==> src/rtl/directory_arbiter.sv <==
// directory_arbiter
//   Arbitrates four requesters onto a directory covering four memory blocks.
//   It runs one coherence transaction at a time: look up the block, send an
//   invalidate or fetch message if needed, collect acks, then reply.
//
// Ports
//   clock        single clock, all state changes on posedge
//   reset        synchronous, active-high
//   req[3:0]     per-requester request valid
//   req_op[7:0]  2 bits per requester: 00 read miss, 01 read hit,
//                10 data writeback, 11 write miss
//   req_blk[7:0] 2 bits per requester: target block index
//   ack[3:0]     per-processor acknowledge of an invalidate/fetch message
//   grant[3:0]   one-hot accepted requester (one cycle, in LOOKUP)
//   msg_valid    coherence message strobe (one cycle, in SEND)
//   msg_type     01 invalidate, 10 fetch, 11 fetch-invalidate, 00 none
//   msg_dst      destination bitmask of the message
//   reply_valid  data value reply strobe (one cycle, in REPLY)
//   reply_dst    one-hot reply destination
//   proto_err    one-cycle pulse on an illegal writeback
//   busy         high whenever the FSM is not IDLE
//   fsm_state    current FSM state, for debug and checkers
//
// Handshake: a requester raises req with its op/blk and holds all three
// steady until it sees its grant bit; grant is the acceptance, after which
// req may drop. There is no back-pressure on msg/reply strobes. ack is
// sampled every cycle in SEND and WAIT_ACK; only bits still pending count.
module directory_arbiter (
  input  logic       clock,
  input  logic       reset,
  input  logic [3:0] req,
  input  logic [7:0] req_op,
  input  logic [7:0] req_blk,
  input  logic [3:0] ack,
  output logic [3:0] grant,
  output logic       msg_valid,
  output logic [1:0] msg_type,
  output logic [3:0] msg_dst,
  output logic       reply_valid,
  output logic [3:0] reply_dst,
  output logic       proto_err,
  output logic       busy,
  output logic [2:0] fsm_state
);

  typedef enum logic [2:0] {
    S_IDLE     = 3'd0,
    S_LOOKUP   = 3'd1,
    S_SEND     = 3'd2,
    S_WAIT_ACK = 3'd3,
    S_REPLY    = 3'd4
  } state_t;

  localparam logic [1:0] OP_RHIT   = 2'b01;
  localparam logic [1:0] OP_WB     = 2'b10;
  localparam logic [1:0] OP_WMISS  = 2'b11;
  localparam logic [1:0] DIR_U     = 2'b00;
  localparam logic [1:0] DIR_S     = 2'b01;
  localparam logic [1:0] DIR_E     = 2'b10;
  localparam logic [1:0] MSG_NONE  = 2'b00;
  localparam logic [1:0] MSG_INV   = 2'b01;
  localparam logic [1:0] MSG_FETCH = 2'b10;
  localparam logic [1:0] MSG_FINV  = 2'b11;

  state_t     state, next_state;
  logic [1:0] last_winner, win, cand;
  logic [1:0] cur_id, cur_op, cur_blk;
  logic [3:0] pend, pend_next;
  logic [1:0] kind, lk_kind;
  logic [1:0] cmt_st, lk_st;
  logic [3:0] cmt_sh, lk_sh;
  logic       wb_commit;
  logic [1:0] dir_st [4];
  logic [3:0] dir_sh [4];
  logic [3:0] pbit, cur_sh;
  logic [1:0] cur_st;
  logic       is_write;
  logic [3:0] grant_c, msg_dst_c, reply_dst_c;
  logic       msg_valid_c, reply_valid_c, err_c;
  logic [1:0] msg_type_c;

  // Round-robin: scan offsets 4..1 so the smallest offset past last_winner
  // overwrites the others; offset 4 wraps back to last_winner itself.
  always_comb begin
    win  = last_winner;
    cand = '0;
    for (int i = 4; i >= 1; i--) begin
      cand = last_winner + 2'(i);
      if (req[cand]) win = cand;
    end
  end

  assign pbit     = 4'b0001 << cur_id;
  assign cur_st   = dir_st[cur_blk];
  assign cur_sh   = dir_sh[cur_blk];
  assign is_write = (cur_op == OP_WMISS);

  always_comb begin
    next_state    = state;
    pend_next     = pend;
    grant_c       = '0;
    msg_valid_c   = 1'b0;
    msg_type_c    = MSG_NONE;
    msg_dst_c     = '0;
    reply_valid_c = 1'b0;
    reply_dst_c   = '0;
    err_c         = 1'b0;
    lk_st         = cur_st;
    lk_sh         = cur_sh;
    lk_kind       = MSG_NONE;
    wb_commit     = 1'b0;
    case (state)
      S_IDLE: begin
        if (|req) next_state = S_LOOKUP;
      end
      S_LOOKUP: begin
        grant_c   = pbit;
        pend_next = '0;
        if (cur_op == OP_RHIT) begin
          next_state = S_IDLE;
        end else if (cur_op == OP_WB) begin
          next_state = S_IDLE;
          if (cur_st == DIR_E && cur_sh == pbit) begin
            wb_commit = 1'b1;
            lk_st     = DIR_U;
            lk_sh     = '0;
          end else begin
            err_c = 1'b1;
          end
        end else begin
          // Read or write miss. The commit values are held until REPLY so
          // that an aborted transaction leaves the directory untouched.
          next_state = S_REPLY;
          case (cur_st)
            DIR_S: begin
              if (is_write) begin
                lk_st     = DIR_E;
                lk_sh     = pbit;
                pend_next = cur_sh & ~pbit;
                if (pend_next != 4'b0) begin
                  lk_kind    = MSG_INV;
                  next_state = S_SEND;
                end
              end else begin
                lk_sh = cur_sh | pbit;
              end
            end
            DIR_E: begin
              // Owner missing on its own line needs nothing changed.
              if (cur_sh != pbit) begin
                pend_next  = cur_sh;
                next_state = S_SEND;
                if (is_write) begin
                  lk_kind = MSG_FINV;
                  lk_sh   = pbit;
                end else begin
                  lk_kind = MSG_FETCH;
                  lk_st   = DIR_S;
                  lk_sh   = cur_sh | pbit;
                end
              end
            end
            default: begin
              lk_st = is_write ? DIR_E : DIR_S;
              lk_sh = pbit;
            end
          endcase
        end
      end
      S_SEND: begin
        msg_valid_c = 1'b1;
        msg_type_c  = kind;
        msg_dst_c   = pend;
        pend_next   = pend & ~ack;
        next_state  = S_WAIT_ACK;
      end
      S_WAIT_ACK: begin
        pend_next = pend & ~ack;
        if (pend_next == 4'b0) next_state = S_REPLY;
      end
      S_REPLY: begin
        reply_valid_c = 1'b1;
        reply_dst_c   = pbit;
        next_state    = S_IDLE;
      end
      default: next_state = S_IDLE;
    endcase
  end

  always_ff @(posedge clock) begin
    if (reset) begin
      state       <= S_IDLE;
      last_winner <= 2'd3;
      pend        <= '0;
      cur_id      <= '0;
      cur_op      <= '0;
      cur_blk     <= '0;
      kind        <= MSG_NONE;
      cmt_st      <= DIR_U;
      cmt_sh      <= '0;
      for (int b = 0; b < 4; b++) begin
        dir_st[b] <= DIR_U;
        dir_sh[b] <= '0;
      end
    end else begin
      state <= next_state;
      pend  <= pend_next;
      if (state == S_IDLE && |req) begin
        cur_id      <= win;
        cur_op      <= req_op[{win, 1'b0} +: 2];
        cur_blk     <= req_blk[{win, 1'b0} +: 2];
        last_winner <= win;
      end
      if (state == S_LOOKUP) begin
        cmt_st <= lk_st;
        cmt_sh <= lk_sh;
        kind   <= lk_kind;
        if (wb_commit) begin
          dir_st[cur_blk] <= lk_st;
          dir_sh[cur_blk] <= lk_sh;
        end
      end
      if (state == S_REPLY) begin
        dir_st[cur_blk] <= cmt_st;
        dir_sh[cur_blk] <= cmt_sh;
      end
    end
  end

  // Outputs are forced low while reset is held so nothing leaks out of an
  // aborted transaction during the reset cycle itself.
  assign grant       = reset ? 4'b0 : grant_c;
  assign msg_valid   = reset ? 1'b0 : msg_valid_c;
  assign msg_type    = reset ? 2'b0 : msg_type_c;
  assign msg_dst     = reset ? 4'b0 : msg_dst_c;
  assign reply_valid = reset ? 1'b0 : reply_valid_c;
  assign reply_dst   = reset ? 4'b0 : reply_dst_c;
  assign proto_err   = reset ? 1'b0 : err_c;
  assign busy        = reset ? 1'b0 : (state != S_IDLE);
  assign fsm_state   = reset ? 3'd0 : state;

endmodule

==> config.mk <==
export PLATFORM = ihp-sg13g2
export DESIGN_NAME = directory_arbiter
export DESIGN_NICKNAME = d
export VERILOG_FILES = /design/src/rtl/directory_arbiter.sv
export SDC_FILE = /design/constraint.sdc
export NUM_CORES = 1
export LEC_CHECK = 0
export BUFFER_PORTS_ARGS = -buffer_cell sg13g2_buf_2
export CAP_MARGIN = 15
export CORE_ASPECT_RATIO = 1.1
export CORE_MARGIN = 20
export CORE_UTILIZATION = 50
export DETAILED_ROUTE_END_ITERATION = 10
export PLACE_DENSITY = 0.73
export REMOVE_ABC_BUFFERS = 1
export SLEW_MARGIN = 10
export SYNTH_ARGS = -nofsm -noshare
export SYNTH_HDL_FRONTEND = slang
export SYNTH_SLANG_ARGS = --single-unit
==> constraint.sdc <==
create_clock -name clock -period 1.35 [get_ports clock]
set_input_delay 0.0675 -clock clock [delete_from_list [all_inputs] [get_ports clock]]
set_output_delay 0.0675 -clock clock [all_outputs]
set_load 0.01 [all_outputs]
=== Yosys cells after proc, flatten, opt, wreduce, memory -nomap -nowiden ===
Memories as Yosys holds them, arrays and structs flattened. A register that Yosys moved wholly into a read port is not among the register bits.
Cells that the tools add are included.
Widths: inputs -> output; s select.

* Bitwise logic cells: 7
* Muxes and demuxes: 89
* $lt $le $gt $ge: 3
* $add $sub $neg: 3
* Equality and inequality tests: 13
* Reduce and logical (&&, ||, !) cells: 12
* Shifts and indexed selects: 3

{| class="wikitable"
|+ Operators with widths
! cell !! number
|-
| $mux 4 || 18
|-
| $mux 2 || 24
|-
| $mux 1 || 29
|-
| $mux 3 || 8
|-
| $pmux 4 s2 || 3
|-
| $shiftx 8x4->2 || 2
|-
| $pmux 3 s4 || 1
|-
| $lt 2x3->1 const B || 3
|-
| $and 4x4->4 || 2
|-
| $not 4->4 || 2
|-
| $pmux 2 s2 || 2
|-
| $reduce_or 4->1 || 2
|-
| $bmux 1 s2 || 3
|-
| $eq 2x2->1 const B || 3
|-
| $eq 3x2->1 const B || 2
|-
| $pmux 3 s2 || 1
|-
| $add 2x2->2 const B || 2
|-
| $eq 2x1->1 const B || 2
|-
| $eq 4x4->1 || 1
|-
| $logic_not 4->1 || 1
|-
| $ne 4x4->1 || 1
|-
| $or 4x4->4 || 1
|-
| $reduce_bool 4->1 || 1
|-
| $reduce_or 2->1 || 2
|-
| other kinds (12) || 14
|}

* Bits of input ports: 26
* Register bits: 23
* Memories kept: 2
* RAM bits: 24

{| class="wikitable"
|+ Memory list
! name !! depth !! width !! read ports !! clocked after Yosys merged registers in !! write ports !! RTL line !! RTL
|-
| dir_sh || 4 || 4 || 1 || 1 || 4 || 74 || <nowiki>logic [3:0] dir_sh [4];</nowiki>
|-
| dir_st || 4 || 2 || 1 || 1 || 4 || 73 || <nowiki>logic [1:0] dir_st [4];</nowiki>
|}

=== Longest topological paths before layout ===
Gate-level depths: netlist of run 1.

* Depth after elaboration: 14
* Mapped depth: 10
* Gate-level depth less buffers: 7

=== Worst setup path after synthesis of run 1 ===
OpenSTA, ideal clock, no wires.

* Path type: flip-flop to flip-flop
* Start point: reg with a tool-made name
* End point: mem dir_sh[1][2]
* Setup time: 0.123 ns
* Required time: 1.227 ns
* Data arrival time: 1.365 ns
* Setup slack: -0.138 ns
* Buffers on the path: 3
* Stages on the path, launching flop included: 11
* Path through: dfrbpq_1 buf_16 mux4_1 or2_2 or2_1 a21oi_2 nor2_2 o21ai_1 buf_4 buf_16 o21ai_1

{| class="wikitable"
|+ RTL lines
! what !! RTL line
|-
| end, declared || 74
|}

==> summary.txt, run 1 <==
Clock network
  – CTS H-tree depth: 3
  – CTS tree: built
  – Worst-skew pair later-pin latency: 0.23 ns
  – Clk sinks: 49
  – Cts bufs inserted: 9
  – Clk Tree Root Cell: buf_4
  – Clock buffer depth: 2
  – Clock slew at reported path FFs: 0.05 ns

Drt
  – Pre-antenna DRT Iters: 4
  – DRT antenna net count: 0
  – Routed vias: 3,066
  – Top routing layer in use: Metal4
  – Wire length on Metal3: 5018 µm
  – Wl on Metal2: 6775 µm
  – Iter 0 DRT Violations: 196
  – Final WL: 12,280 µm
  – DRC violations left: 0
  – Vias per cell: 5.636
  – WL/cell: 22.57 µm
  – Metal4 wire length: 485 µm

Synth
  – Synth cell count leaders: 53 x o21ai_1, 49 x dfrbpq_1, 38 x nand2_1
  – Most common cell in the netlist: o21ai_1
  – Seq cells post-synth: 49
  – Syn. warnings: 1
  – Avg Inst Size Synth: 15.44 µm²
  – Complex-gate fraction of the synthesized area: 17.70%
  – Synthesized area: 5728 µm²
  – Multiplexer share of the synthesized area: 11.12%
  – Seq/Total Area, Yosys: 41.91%
  – Main combinational cell family by area after synthesis: simple AND/OR/NAND/NOR gates
  – Synth top area share: 41.91%
  – Gate Count Post-Synth: 371
  – Post-synthesis simple-gate area fraction: 21.67%
  – Post-synthesis xor/xnor area fraction: 0.2534%
  – Largest area contributor in the netlist: dfrbpq_1
  – Ranking of synthesized cells by area: dfrbpq_1 42%, o21ai_1 8.4%, mux4_1 6.7%
  – Ys flop type: dfrbpq_1
  – Yosys cell types: 36

Global route
  – Initial antenna violation count: 0
  – Total grt overflow: 0
  – GRT Overall Usage: 7.908%
  – First-pass GRT wire length: 19,630 µm
  – Largest net degree at the start of global routing: 9
  – Vias in the first global route: 3,086

Setup path
  – Reg2reg end: dir_st[1][0]$_SDFFCE_PN0P_
  – CP startpoint kind: register
  – R2R cell count: 10
  – CP arrival: 1.64 ns
  – CP Capture Type: register
  – Reg-to-reg slack, setup: -0.18 ns
  – CP Class: reg2reg
  – WP data required: 1.46 ns
  – Worst Path Max Fanout: 8

Layout
  – Final nets: 565
  – Layout Utilization: 66.22%
  – # diodes: 0
  – Layout area overhead: 24.52%
  – Layout fillers: 566
  – Final non-filler cell area: 7132 µm²
  – Sequential Area: 2404 µm²
  – Multi-input gate area: 2968 µm²
  – Share of cells above drive strength 1: 16.91%

Timing
  – Slew of the pin with the lowest slew margin: 0.3262 ns
  – Pins over their fanout limit: 0
  – Relative slew slack: 86.99%
  – Fin crit period: 1.533 ns
  – Final Setup Violations: 39
  – Hold_ws: 0.05703 ns
  – Fin. max-slew vios: 0
  – Final WS setup: -0.1834 ns
  – Setup TNS: -4.869 ns
  – RSZ-0062 raised after global routing: yes
  – Fin crit share: 113.6%
  – Fmax: 0.6522 GHz
  – Count of final hold-check violations: 0
  – Final Skew: 0.004681 ns

Worst hold path
  – Hold path start: reset
  – Hold WC Path Type: in2reg
  – Worst Hold End: last_winner[1]$_SDFFE_PP1P_
  – Worst Hold Depth: 3

Run status
  – Status: finished with violations
  – Failing checks: negative setup slack

Job
  – Number of max-cap violations: 0

Floorplanning
  – Starting Density: 53.18%
  – Tapcell count: 0
  – FP Rows: 28
  – Die width: 142.1 µm
  – Die Ht: 152.3 µm
  – Die area: 21,630 µm²
  – # IOs: 47
  – Core Region: 10,770 µm²

Power
  – P per Cell Area: 542.0 nW/µm²
  – Worst VDD drop: 4.460 mV
  – Leakage: 258.5 nW

Place
  – Worst slack, placed: -0.2354 ns
  – DPL Wire Length: 9890 µm
  – Routability Congestion: 0.5686
  – IO Port Bufs: 46
  – Cell Area, Placed: 6780 µm²
sequential cells by signal (all words and copies together), names as in the netlist, 3 cells and up, named ones only:
| register | cells |
|---|---|
| pend | 4 |
| dir_sh | 16 |
| state | 3 |
| dir_st | 8 |
| cmt_sh | 4 |
how the worst max path moves through the flow:
| stage | start | end | slack (ns) | cells past startpoint |
|---|---|---|---|---|
| final | register | dir_st[1][0]$_SDFFCE_PN0P_ | -0.18 | 10 |
| after global routing | register | dir_st[1][0]$_SDFFCE_PN0P_ | -0.24 | 10 |
| after detailed placement | register | dir_st[0][1]$_SDFFCE_PN0P_ | -0.24 | 10 |
| after floorplan | register | dir_sh[0][0]$_SDFFCE_PN0P_ | -0.47 | 7 |
| after CTS | register | dir_st[0][1]$_SDFFCE_PN0P_ | -0.16 | 10 |
| after global placement | register | dir_st[0][1]$_SDFFCE_PN0P_ | -0.19 | 9 |
routing by layer:
layer	global-route usage, %	vias up
Metal1	-	1628
Metal2	20.56	1356
Metal3	11.97	82
Metal4	0	0
Metal5	0	-
critical path, stage by stage, from the launching register on:
cell      delay (ns)
dfrbpq_2        0.25
buf_8           0.11
mux2_1          0.18
mux2_2          0.15
a21o_1          0.13
a21oi_2         0.10
nor2_2          0.06
o21ai_1         0.13
buf_2           0.15
buf_8           0.09
o21ai_1         0.07
power breakdown:
part,switching [mW],internal (mW)
Combinational,0.487,0.477
Clock,0.328,0.261
Sequential,0.126,2.19
stage by stage:
stage / power [mW] / cells
finish: 3.866 / 544
global route: 4.053 / 544
CTS: 3.857 / 536
detailed placement: 3.251 / 516
global placement: 3.217 / 516
floorplan: 2.905 / 404
final cells by class:
type / instances / area share (%)
tie: 49 / 4.986
clock inverter: 7 / 0.5342
multi-input combinational: 276 / 41.62
sequential: 49 / 33.71
timing repair buffer: 124 / 15.03
inverter: 30 / 2.289
clock buffer: 9 / 1.832
what timing repair did:
action,4_1_cts,5_1_grt
hold buffers,1,0
setup endpoints to repair,39,50
resized for setup,11,11
endpoints found under the hold margin,1,0
pin swaps,20,6
setup buffers,3,8
kinds of logic after synthesis:
kind of cell	count (synthesis)
compound gates	106
xor+xnor	1
buf+inv	45
flops	49
mux	24
other cells	1
simple gates	145
cell usage in the layout (no fill, tap or decap), types with 2 or more instances in the layout:
cell      netlist  routed
buf_1           8      60
and2_1          9       9
a21oi_1        30      25
nand2_1        38      36
buf_2           2      59
nor3_1          8       7
inv_1          30      37
nand2_2         0       2
dfrbpq_1       49      47
nand2b_1       19      19
nand3b_1        3       3
o21ai_1        53      53
mux2_1         13      13
a21oi_2         1       6
tiehi           1      49
mux4_1         10      10
a21o_1          4       4
nor2b_1        13      13
nor3_2          1       2
dfrbpq_2        0       2
or2_1           6       6
buf_8           1       3
nor2_2          1       3
nand4_1         3       3
buf_4           1      10
nor2_1         32      30
nand3_1         5       5
a22oi_1        18      18
(Power assumes the default switching activity.)
==> run 2: changes to the inputs <==
--- a/config.mk
+++ b/config.mk
@@ -5,6 +5,7 @@
 export SDC_FILE = /design/constraint.sdc
 export NUM_CORES = 1
 export LEC_CHECK = 0
+export ABC_AREA = 1
 export BUFFER_PORTS_ARGS = -buffer_cell sg13g2_buf_2
 export CAP_MARGIN = 15
 export CORE_ASPECT_RATIO = 1.1
@@ -13,6 +14,7 @@
 export DETAILED_ROUTE_END_ITERATION = 10
 export PLACE_DENSITY = 0.73
 export REMOVE_ABC_BUFFERS = 1
+export SETUP_SLACK_MARGIN = 0.5
 export SLEW_MARGIN = 10
 export SYNTH_ARGS = -nofsm -noshare
 export SYNTH_HDL_FRONTEND = slang
==> constraint.sdc (replaced) <==
create_clock -name clock -period 1.35 [get_ports clock]
set_input_delay 0.0675 -clock clock [delete_from_list [all_inputs] [get_ports clock]]
set_output_delay 0.0675 -clock clock [all_outputs]
set_load 0.05 [all_outputs]
==> run 2 against run 1 <==
Compared with the run above: the flow still finishes with violations (negative setup slack); final area increased by 9.6%; sequential share of layout area is 2.9 points lower; sequential power up 6%; combinational power increased to 2.8 times the previous value; cell count increased by 14%; via count grew 18%; hold slack better by 0.043 ns; maximum frequency grew 2.1%; area after synthesis decreased by 3.3%; die area is 2.4% lower; synthesized cell count is 15% higher; largest power group is now combinational logic.
==> summary.txt, run 2 <==
Run status
  – Status: finished with violations
  – Failing checks: negative setup slack

Floorplanning
  – FP Rows: 28 (unchanged)
  – Core Region: 10,570 µm² (-1.9%)
  – # IOs: 47 (unchanged)
  – Starting Density: 52.44% (-0.75 points)
  – Die width: 140.4 µm (-1.2%)
  – Die area: 21,110 µm² (-2.4%)
  – Die Ht: 150.4 µm (-1.2%)
  – Tapcell count: 0 (unchanged)

Synth
  – Gate Count Post-Synth: 425 (+15%)
  – Seq/Total Area, Yosys: 43.32% (+1.4 points)
  – Largest area contributor in the netlist: dfrbpq_1
  – Synth cell count leaders: 87 x nand2_1, 56 x nand3_1, 49 x dfrbpq_1
  – Synthesized area: 5541 µm² (-3.3%)
  – Synth top area share: 43.32% (+1.4 points)
  – Yosys cell types: 27 (-25%)
  – Ranking of synthesized cells by area: dfrbpq_1 43%, nand2_1 11%, nand3_1 9.2%
  – Avg Inst Size Synth: 13.04 µm² (-16%)
  – Syn. warnings: 1 (unchanged)
  – Seq cells post-synth: 49 (unchanged)
  – Ys flop type: dfrbpq_1
  – Most common cell in the netlist: nand2_1

Timing
  – Final Setup Violations: 39 (unchanged)
  – Fin crit share: 111.3% (-2.3 points)
  – Final Skew: 0.009790 ns (+0.005110 ns)
  – Fin. max-slew vios: 0 (unchanged)
  – Count of final hold-check violations: 0 (unchanged)
  – Fin crit period: 1.502 ns (-0.03133 ns)
  – Final WS setup: -0.1520 ns (+0.03133 ns)
  – Pins over their fanout limit: 0 (unchanged)
  – Fmax: 0.6658 GHz (+2.1%)
  – Hold_ws: 0.1002 ns (+0.04318 ns)
  – Relative slew slack: 84.58% (-2.4 points)
  – Slew of the pin with the lowest slew margin: 0.3866 ns (+0.06037 ns)
  – RSZ-0062 raised after global routing: yes

Setup path
  – Slowest CP cell: dfrbpq_2
  – CP arrival: 1.62 ns (-0.02 ns)
  – Most frequent CP cell: nand2_2
  – Crit-path cells: inv_4 -> buf_8 -> nand2_2 -> nand3_1 -> nand2_2 -> xnor2_1 -> nor2_2 -> nand4_1 -> buf_2 -> nand2_2 -> o21ai_1 -> buf_4 -> nand2_2 -> nand2_1 -> nand2_1
  – Slowest stage delay, CP: 0.23 ns (-0.02 ns)
  – Worst Path Max Fanout: 6 (-2)
  – WP data required: 1.47 ns (about the same)
  – CP Capture Type: register
  – CP Class: reg2reg
  – CP startpoint kind: register

Layout
  – Layout area overhead: 41.09%
  – Final nets: 643 (+14%)
  – Largest regs: dir_sh (16), dir_st (8)
  – Max reg flops: 16 (unchanged)
  – Commonest non-fill, non-tap cell in the layout: buf_1
  – Most frequent cells in the layout: 64 x buf_1, 61 x nand2_1, 56 x nand3_1
  – Share of cells above drive strength 1: 27.33% (+10 points)
  – Layout fillers: 495 (-13%)
  – # diodes: 0 (unchanged)
  – Top reg by flops: dir_sh

Global route
  – Largest net degree at the start of global routing: 9 (unchanged)
  – Metal4 Usage GRT: 0.4094% (+0.41 points)
  – Metal3 usage: 11.36% (-0.61 points)
  – Initial antenna violation count: 0 (unchanged)
  – First-pass GRT wire length: 20,120 µm (+2.5%)
  – Vias in the first global route: 3,238 (+4.9%)
  – GRT Overall Usage: 8.558% (+0.65 points)
  – Metal2 GRT Util: 24.33% (+3.8 points)
  – Total grt overflow: 0 (unchanged)
  – Top Usage Layer GRT: Metal2

Power
  – Internal power: 3.715 mW (+27%)
  – Combinational share of power: 46.9% (+22 points)
  – Worst VDD drop: 6.018 mV (+35%)
  – P per Cell Area: 732.8 nW/µm² (+35%)
  – Sw Share: 35.15% (+11 points)
  – Leakage: 225.0 nW (-13%)
  – NetSw: 2.014 mW (+110%)
  – Clock share of power: 10.4% (-4.9 points)
  – Sequential power share: 42.8% (-17 points)

Clock network
  – CTS H-tree depth: 3 (unchanged)
  – Clock buffer depth: 2 (unchanged)
  – Clock slew at reported path FFs: 0.05 ns (about the same)
  – Clk sinks: 49 (unchanged)
  – Clk Tree Root Cell: buf_4
  – Cts bufs inserted: 9 (unchanged)
  – CTS tree: built
  – Worst-skew pair later-pin latency: 0.24 ns (about the same)

Drt
  – DRT antenna net count: 0 (unchanged)
  – Iter 0 DRT Violations: 399 (+100%)
  – DRC violations left: 0 (unchanged)
  – Final WL: 13,490 µm (+9.9%)
  – Vias per cell: 5.838 (+3.6%)
  – Pre-antenna DRT Iters: 4 (unchanged)
  – Routed vias: 3,631 (+18%)
  – WL/cell: 21.69 µm (-3.9%)

Place
  – Routability Congestion: 0.5318 (-6.5%)
  – IO Port Bufs: 46 (unchanged)
  – DPL Wire Length: 9822 µm (-0.69%)
  – Worst slack, placed: -0.1705 ns (+0.06490 ns)

Job
  – Number of max-cap violations: 0 (unchanged)

Worst hold path
  – Hold WC Path Type: in2reg
[run 2: cell types whose count changed in the layout (fill, tap and decap cells not counted), moves of 17 or more]
| cell | change |
|---|---|
| nand2_1 | +25 |
| buf_8 | +19 |
| a22oi_1 | -17 |
| nand3_1 | +51 |
| o21ai_1 | -24 |
| nor2_2 | +17 |
| nand2_2 | +27 |
[run 2: cell families after synthesis]
family / share of synthesized area (%)
muxes: 0.3274
AOI/OAI and AO/OA: 11.59
and+or+nand+nor: 36.97
xor gates and xnor gates: 1.048
DFF: 43.32
buffers and inverters: 6.614
other: 0.1310
[run 2: layout make-up]
| class | instances | area, µm² | share of cell area (%) |
|---|---|---|---|
| Timing Repair Buffer | 148 | 1629 | 20.84 |
| Inverter | 41 | 248.6 | 3.179 |
| Clock buffer | 9 | 130.6 | 1.671 |
| Multi-Input combinational cell | 319 | 3008 | 38.48 |
| Clock inverter | 7 | 38.10 | 0.4874 |
| Sequential cell | 49 | 2408 | 30.80 |
| Tie cell | 49 | 355.6 | 4.549 |
[run 2: per-stage QoR]
step	instance area, µm²	total power [mW]	TNS [ns]	utilization, %	std cells
3_3_place_gp	6693	4.361	-1.395	63.34	569
5_1_grt	7818	6.048	-8.279	73.99	622
3_5_place_dp	6693	4.413	-2.819	63.34	569
2_1_floorplan	5755	3.684	-13.80	-	458
6_report	7818	5.729	-4.429	73.99	622
4_1_cts	7513	5.434	-2.222	71.10	611
[run 2: critical path, delay by kind of cell, from the launching register on]
kind	cells	cell delay (ns)
buf+inv	4	0.37
compound gates	1	0.08
simple gates	9	0.61
xor+xnor	1	0.10
flops	1	0.23
[run 2: path summary, 6_finish.rpt]
kind | start | endpoint | slack [ns] | cells past startpoint
min reg2reg | dir_sh[2][2]$_SDFFCE_PN0P_ | dir_sh[2][2]$_SDFFCE_PN0P_ | 0.30 | 2
max reg2reg | register | dir_st[3][1]$_DFFE_PP_ | -0.15 | 15
min | ack[2] | pend[2]$_SDFFE_PP0P_ | 0.10 | 4
max | register | dir_st[3][1]$_DFFE_PP_ | -0.15 | 15
[run 2: metal layers]
layer   wire [µm]  part of all wire (%)
Metal3       4920                    36
Metal4       1262                   9.4
Metal5        113                  0.84
Metal2       7197                    53
[run 2: power by group through the flow]
stage                     logic (mW)  registers [mW]  clock network, mW
after floorplan                 1.25            2.43                  0
after global placement          1.91            2.45                  0
after detailed placement        1.96            2.45                  0
after CTS                       2.37            2.44              0.620
after global routing            2.91            2.47              0.669
final                           2.68            2.45              0.593
[run 2: timing repair]
item                                    in CTS  in global routing
setup buffers                               25                 11
endpoints found under the setup margin      68                 70
resized for setup                           87                 49
endpoints found under the hold margin        1                  0
hold buffers                                 1                  0
pin swaps                                   17                 17
==> run 3: changes to the inputs <==
--- a/config.mk
+++ b/config.mk
@@ -12,7 +12,7 @@
 export CORE_MARGIN = 20
 export CORE_UTILIZATION = 50
 export DETAILED_ROUTE_END_ITERATION = 10
-export PLACE_DENSITY = 0.73
+export PLACE_DENSITY = 0.76
 export REMOVE_ABC_BUFFERS = 1
 export SETUP_SLACK_MARGIN = 0.5
 export SLEW_MARGIN = 10
==> run 3 against run 2 <==
Compared with the run above: the run still ends with negative setup slack unresolved; non-clock buffer count grew 16; sequential share of layout area is 2.0 points lower; maximum frequency fell by 5.7%; critical endpoint is now cmt_sh[0]$_SDFFE_PP0P_; largest power group unchanged; utilization grew 5.3 points; critical path type unchanged; sequential power barely moved; sequential cell count is the same; total power is 6.8% higher.
==> summary.txt, run 3 (same netlist as run 2, synthesis figures left out) <==
Global route
  – Vias in the first global route: 3,499 (+8.1%)
  – GRT Overall Usage: 9.668% (+1.1 points)
  – Largest net degree at the start of global routing: 9 (unchanged)
  – Initial antenna violation count: 0 (unchanged)
  – Total grt overflow: 0 (unchanged)
  – First-pass GRT wire length: 22,660 µm (+13%)

Timing
  – Relative slew slack: 88.04% (+3.5 points)
  – RSZ-0062 raised after global routing: yes
  – Final Setup Violations: 40 (+2.6%)
  – Fin. max-slew vios: 0 (unchanged)
  – Final WS setup: -0.2433 ns (-0.09132 ns)
  – Fin crit share: 118.0% (+6.8 points)
  – Slew of the pin with the lowest slew margin: 0.3000 ns (-0.08664 ns)
  – Final Skew: 0.008146 ns (-0.001644 ns)
  – Fmax: 0.6276 GHz (-5.7%)
  – Pins over their fanout limit: 0 (unchanged)
  – Fin crit period: 1.593 ns (+0.09132 ns)
  – Count of final hold-check violations: 0 (unchanged)

Clock network
  – Worst-skew pair later-pin latency: 0.24 ns (about the same)
  – Clock buffer depth: 2 (unchanged)
  – Hold_buf cts: 0 (-1)
  – Clk sinks: 49 (unchanged)
  – CTS tree: built
  – CTS H-tree depth: 3 (unchanged)
  – Clock slew at reported path FFs: 0.05 ns (about the same)
  – Clk Tree Root Cell: buf_4
  – Cts bufs inserted: 9 (unchanged)

Power
  – Worst VDD drop: 8.695 mV (+44%)
  – Sw Share: 36.31% (+1.2 points)
  – P per Cell Area: 730.1 nW/µm² (-0.36%)
  – Leakage: 216.5 nW (-3.8%)
  – Internal power: 3.896 mW (+4.9%)
  – NetSw: 2.221 mW (+10%)
  – Clock share of power: 10.0% (-0.4 points)
  – Combinational share of power: 49.9% (+3.0 points)
  – Sequential power share: 40.2% (-2.6 points)

Floorplanning
  – Die area: 21,110 µm² (unchanged)
  – Starting Density: 52.44% (unchanged)
  – Core Region: 10,570 µm² (unchanged)
  – Die width: 140.4 µm (unchanged)
  – FP Rows: 28 (unchanged)
  – Die Ht: 150.4 µm (unchanged)
  – Tapcell count: 0 (unchanged)
  – # IOs: 47 (unchanged)

Setup path
  – R2R cell count: 12 (-3)
  – Worst Path Max Fanout: 4 (-2)
  – CP arrival: 1.72 ns (+0.10 ns)
  – CP Class: reg2reg
  – CP startpoint kind: register
  – WP data required: 1.48 ns (about the same)
  – CP Capture Type: register

Run status
  – Status: finished with violations
  – Failing checks: negative setup slack

Drt
  – Final WL: 16,100 µm (+19%)
  – DRT antenna net count: 0 (unchanged)
  – Pre-antenna DRT Iters: 5 (+1)
  – Routed vias: 3,910 (+7.7%)
  – WL/cell: 25.24 µm (+16%)
  – Iter 0 DRT Violations: 499 (+25%)
  – DRC violations left: 0 (unchanged)
  – Vias per cell: 6.129 (+5.0%)

Worst hold path
  – Worst Hold Depth: 2 (-2)
  – Hold WC Path Type: in2reg
  – Hold path start: reset

Layout
  – Top reg by flops: dir_sh
  – # diodes: 0 (unchanged)
  – Commonest non-fill, non-tap cell in the layout: buf_1
  – Most frequent cells in the layout: 73 x buf_1, 56 x nand3_1, 56 x nand2_1
  – Largest regs: dir_sh (16), dir_st (8)
  – Max reg flops: 16 (unchanged)
  – Non-Filler Instances: 638 (+2.6%)
  – Final nets: 659 (+2.5%)
  – Share of cells above drive strength 1: 31.35% (+4.0 points)
  – Final non-filler cell area: 8379 µm² (+7.2%)
  – Layout area overhead: 51.21%

Place
  – Routability Congestion: 0.5517 (+3.7%)
  – DPL Wire Length: 10,200 µm (+3.8%)
  – Inst Count DP: 575 (+1.1%)
  – Cell Area, Placed: 6737 µm² (+0.65%)
  – IO Port Bufs: 46 (unchanged)

Job
  – Number of max-cap violations: 0 (unchanged)
-- run 3: cell types whose count changed in the layout (fill, tap and decap cells not counted), sizes merged --
cell | previous run | this run
dlygate4sd3 | 1 | 0
buf | 156 | 173
-- run 3: worst paths after layout --
| path | to | slack, ns |
|---|---|---|
| setup / recovery | cmt_sh[0]$_SDFFE_PP0P_ | -0.24 |
| hold / removal | state[0]$_SDFFE_PP0P_ | 0.03 |
| setup reg to reg | cmt_sh[0]$_SDFFE_PP0P_ | -0.24 |
| hold reg to reg | dir_sh[2][1]$_SDFFCE_PN0P_ | 0.30 |
-- run 3: power groups by stage --
stage	Combinational, mW	Sequential (mW)	Clock (mW)
6_report	3.05	2.46	0.611
5_1_grt	3.27	2.47	0.672
4_1_cts	2.56	2.44	0.611
3_5_place_dp	2.01	2.44	0
3_3_place_gp	1.96	2.44	0
2_1_floorplan	1.25	2.43	0
-- run 3: final cells by class --
| type | count | area, µm² |
|---|---|---|
| Multi-Input combinational cell | 319 | 3088 |
| Sequential cell | 49 | 2411 |
| Fill cell | 391 | 2188 |
| Timing Repair Buffer | 164 | 2087 |
| Tie cell | 49 | 355.6 |
| Inverter | 41 | 268.5 |
| Clock buffer | 9 | 130.6 |
| Clock inverter | 7 | 38.10 |
-- run 3: worst max-delay path, stage by stage, from the launching register on --
cell	delay (ns)
dfrbpq_2	0.23
buf_1	0.12
a21oi_1	0.10
o21ai_1	0.10
nand2_1	0.08
and2_2	0.13
nand3_1	0.12
buf_2	0.11
o21ai_1	0.17
nand2_2	0.12
buf_1	0.11
nand2_2	0.04
a21oi_2	0.05
-- run 3: stage by stage --
step	setup WS [ns]	setup TNS, ns	hold slack, ns	util [%]	power (mW)
2_1_floorplan	-0.5606	-13.80	0.1202	-	3.684
6_report	-0.2433	-6.760	0.03250	79.29	6.118
3_5_place_dp	-0.09650	-2.166	0.2489	63.75	4.456
3_3_place_gp	-0.04317	-0.4187	0.2403	63.75	4.400
5_1_grt	-0.3594	-11.47	0.02199	79.29	6.414
4_1_cts	-0.04573	-0.4243	0.01668	75.55	5.610
-- run 3: routing by layer --
metal | vias to the layer above | track usage, % | wire length, µm | share of wire, %
Metal1 | 1823 | - | - | -
Metal3 | 322 | 13.10 | 5887 | 37
Metal5 | - | 0 | 0 | 0
Metal4 | 0 | 1.160 | 1969 | 12
Metal2 | 1765 | 26.43 | 8243 | 51
-- run 3: timing repair --
| item | CTS | global route |
|---|---|---|
| setup buffers | 30 | 17 |
| gates resized for setup | 138 | 52 |
| hold endpoints to repair | 0 | 0 |
| pin swaps | 33 | 23 |
| endpoints found under the setup margin | 69 | 69 |
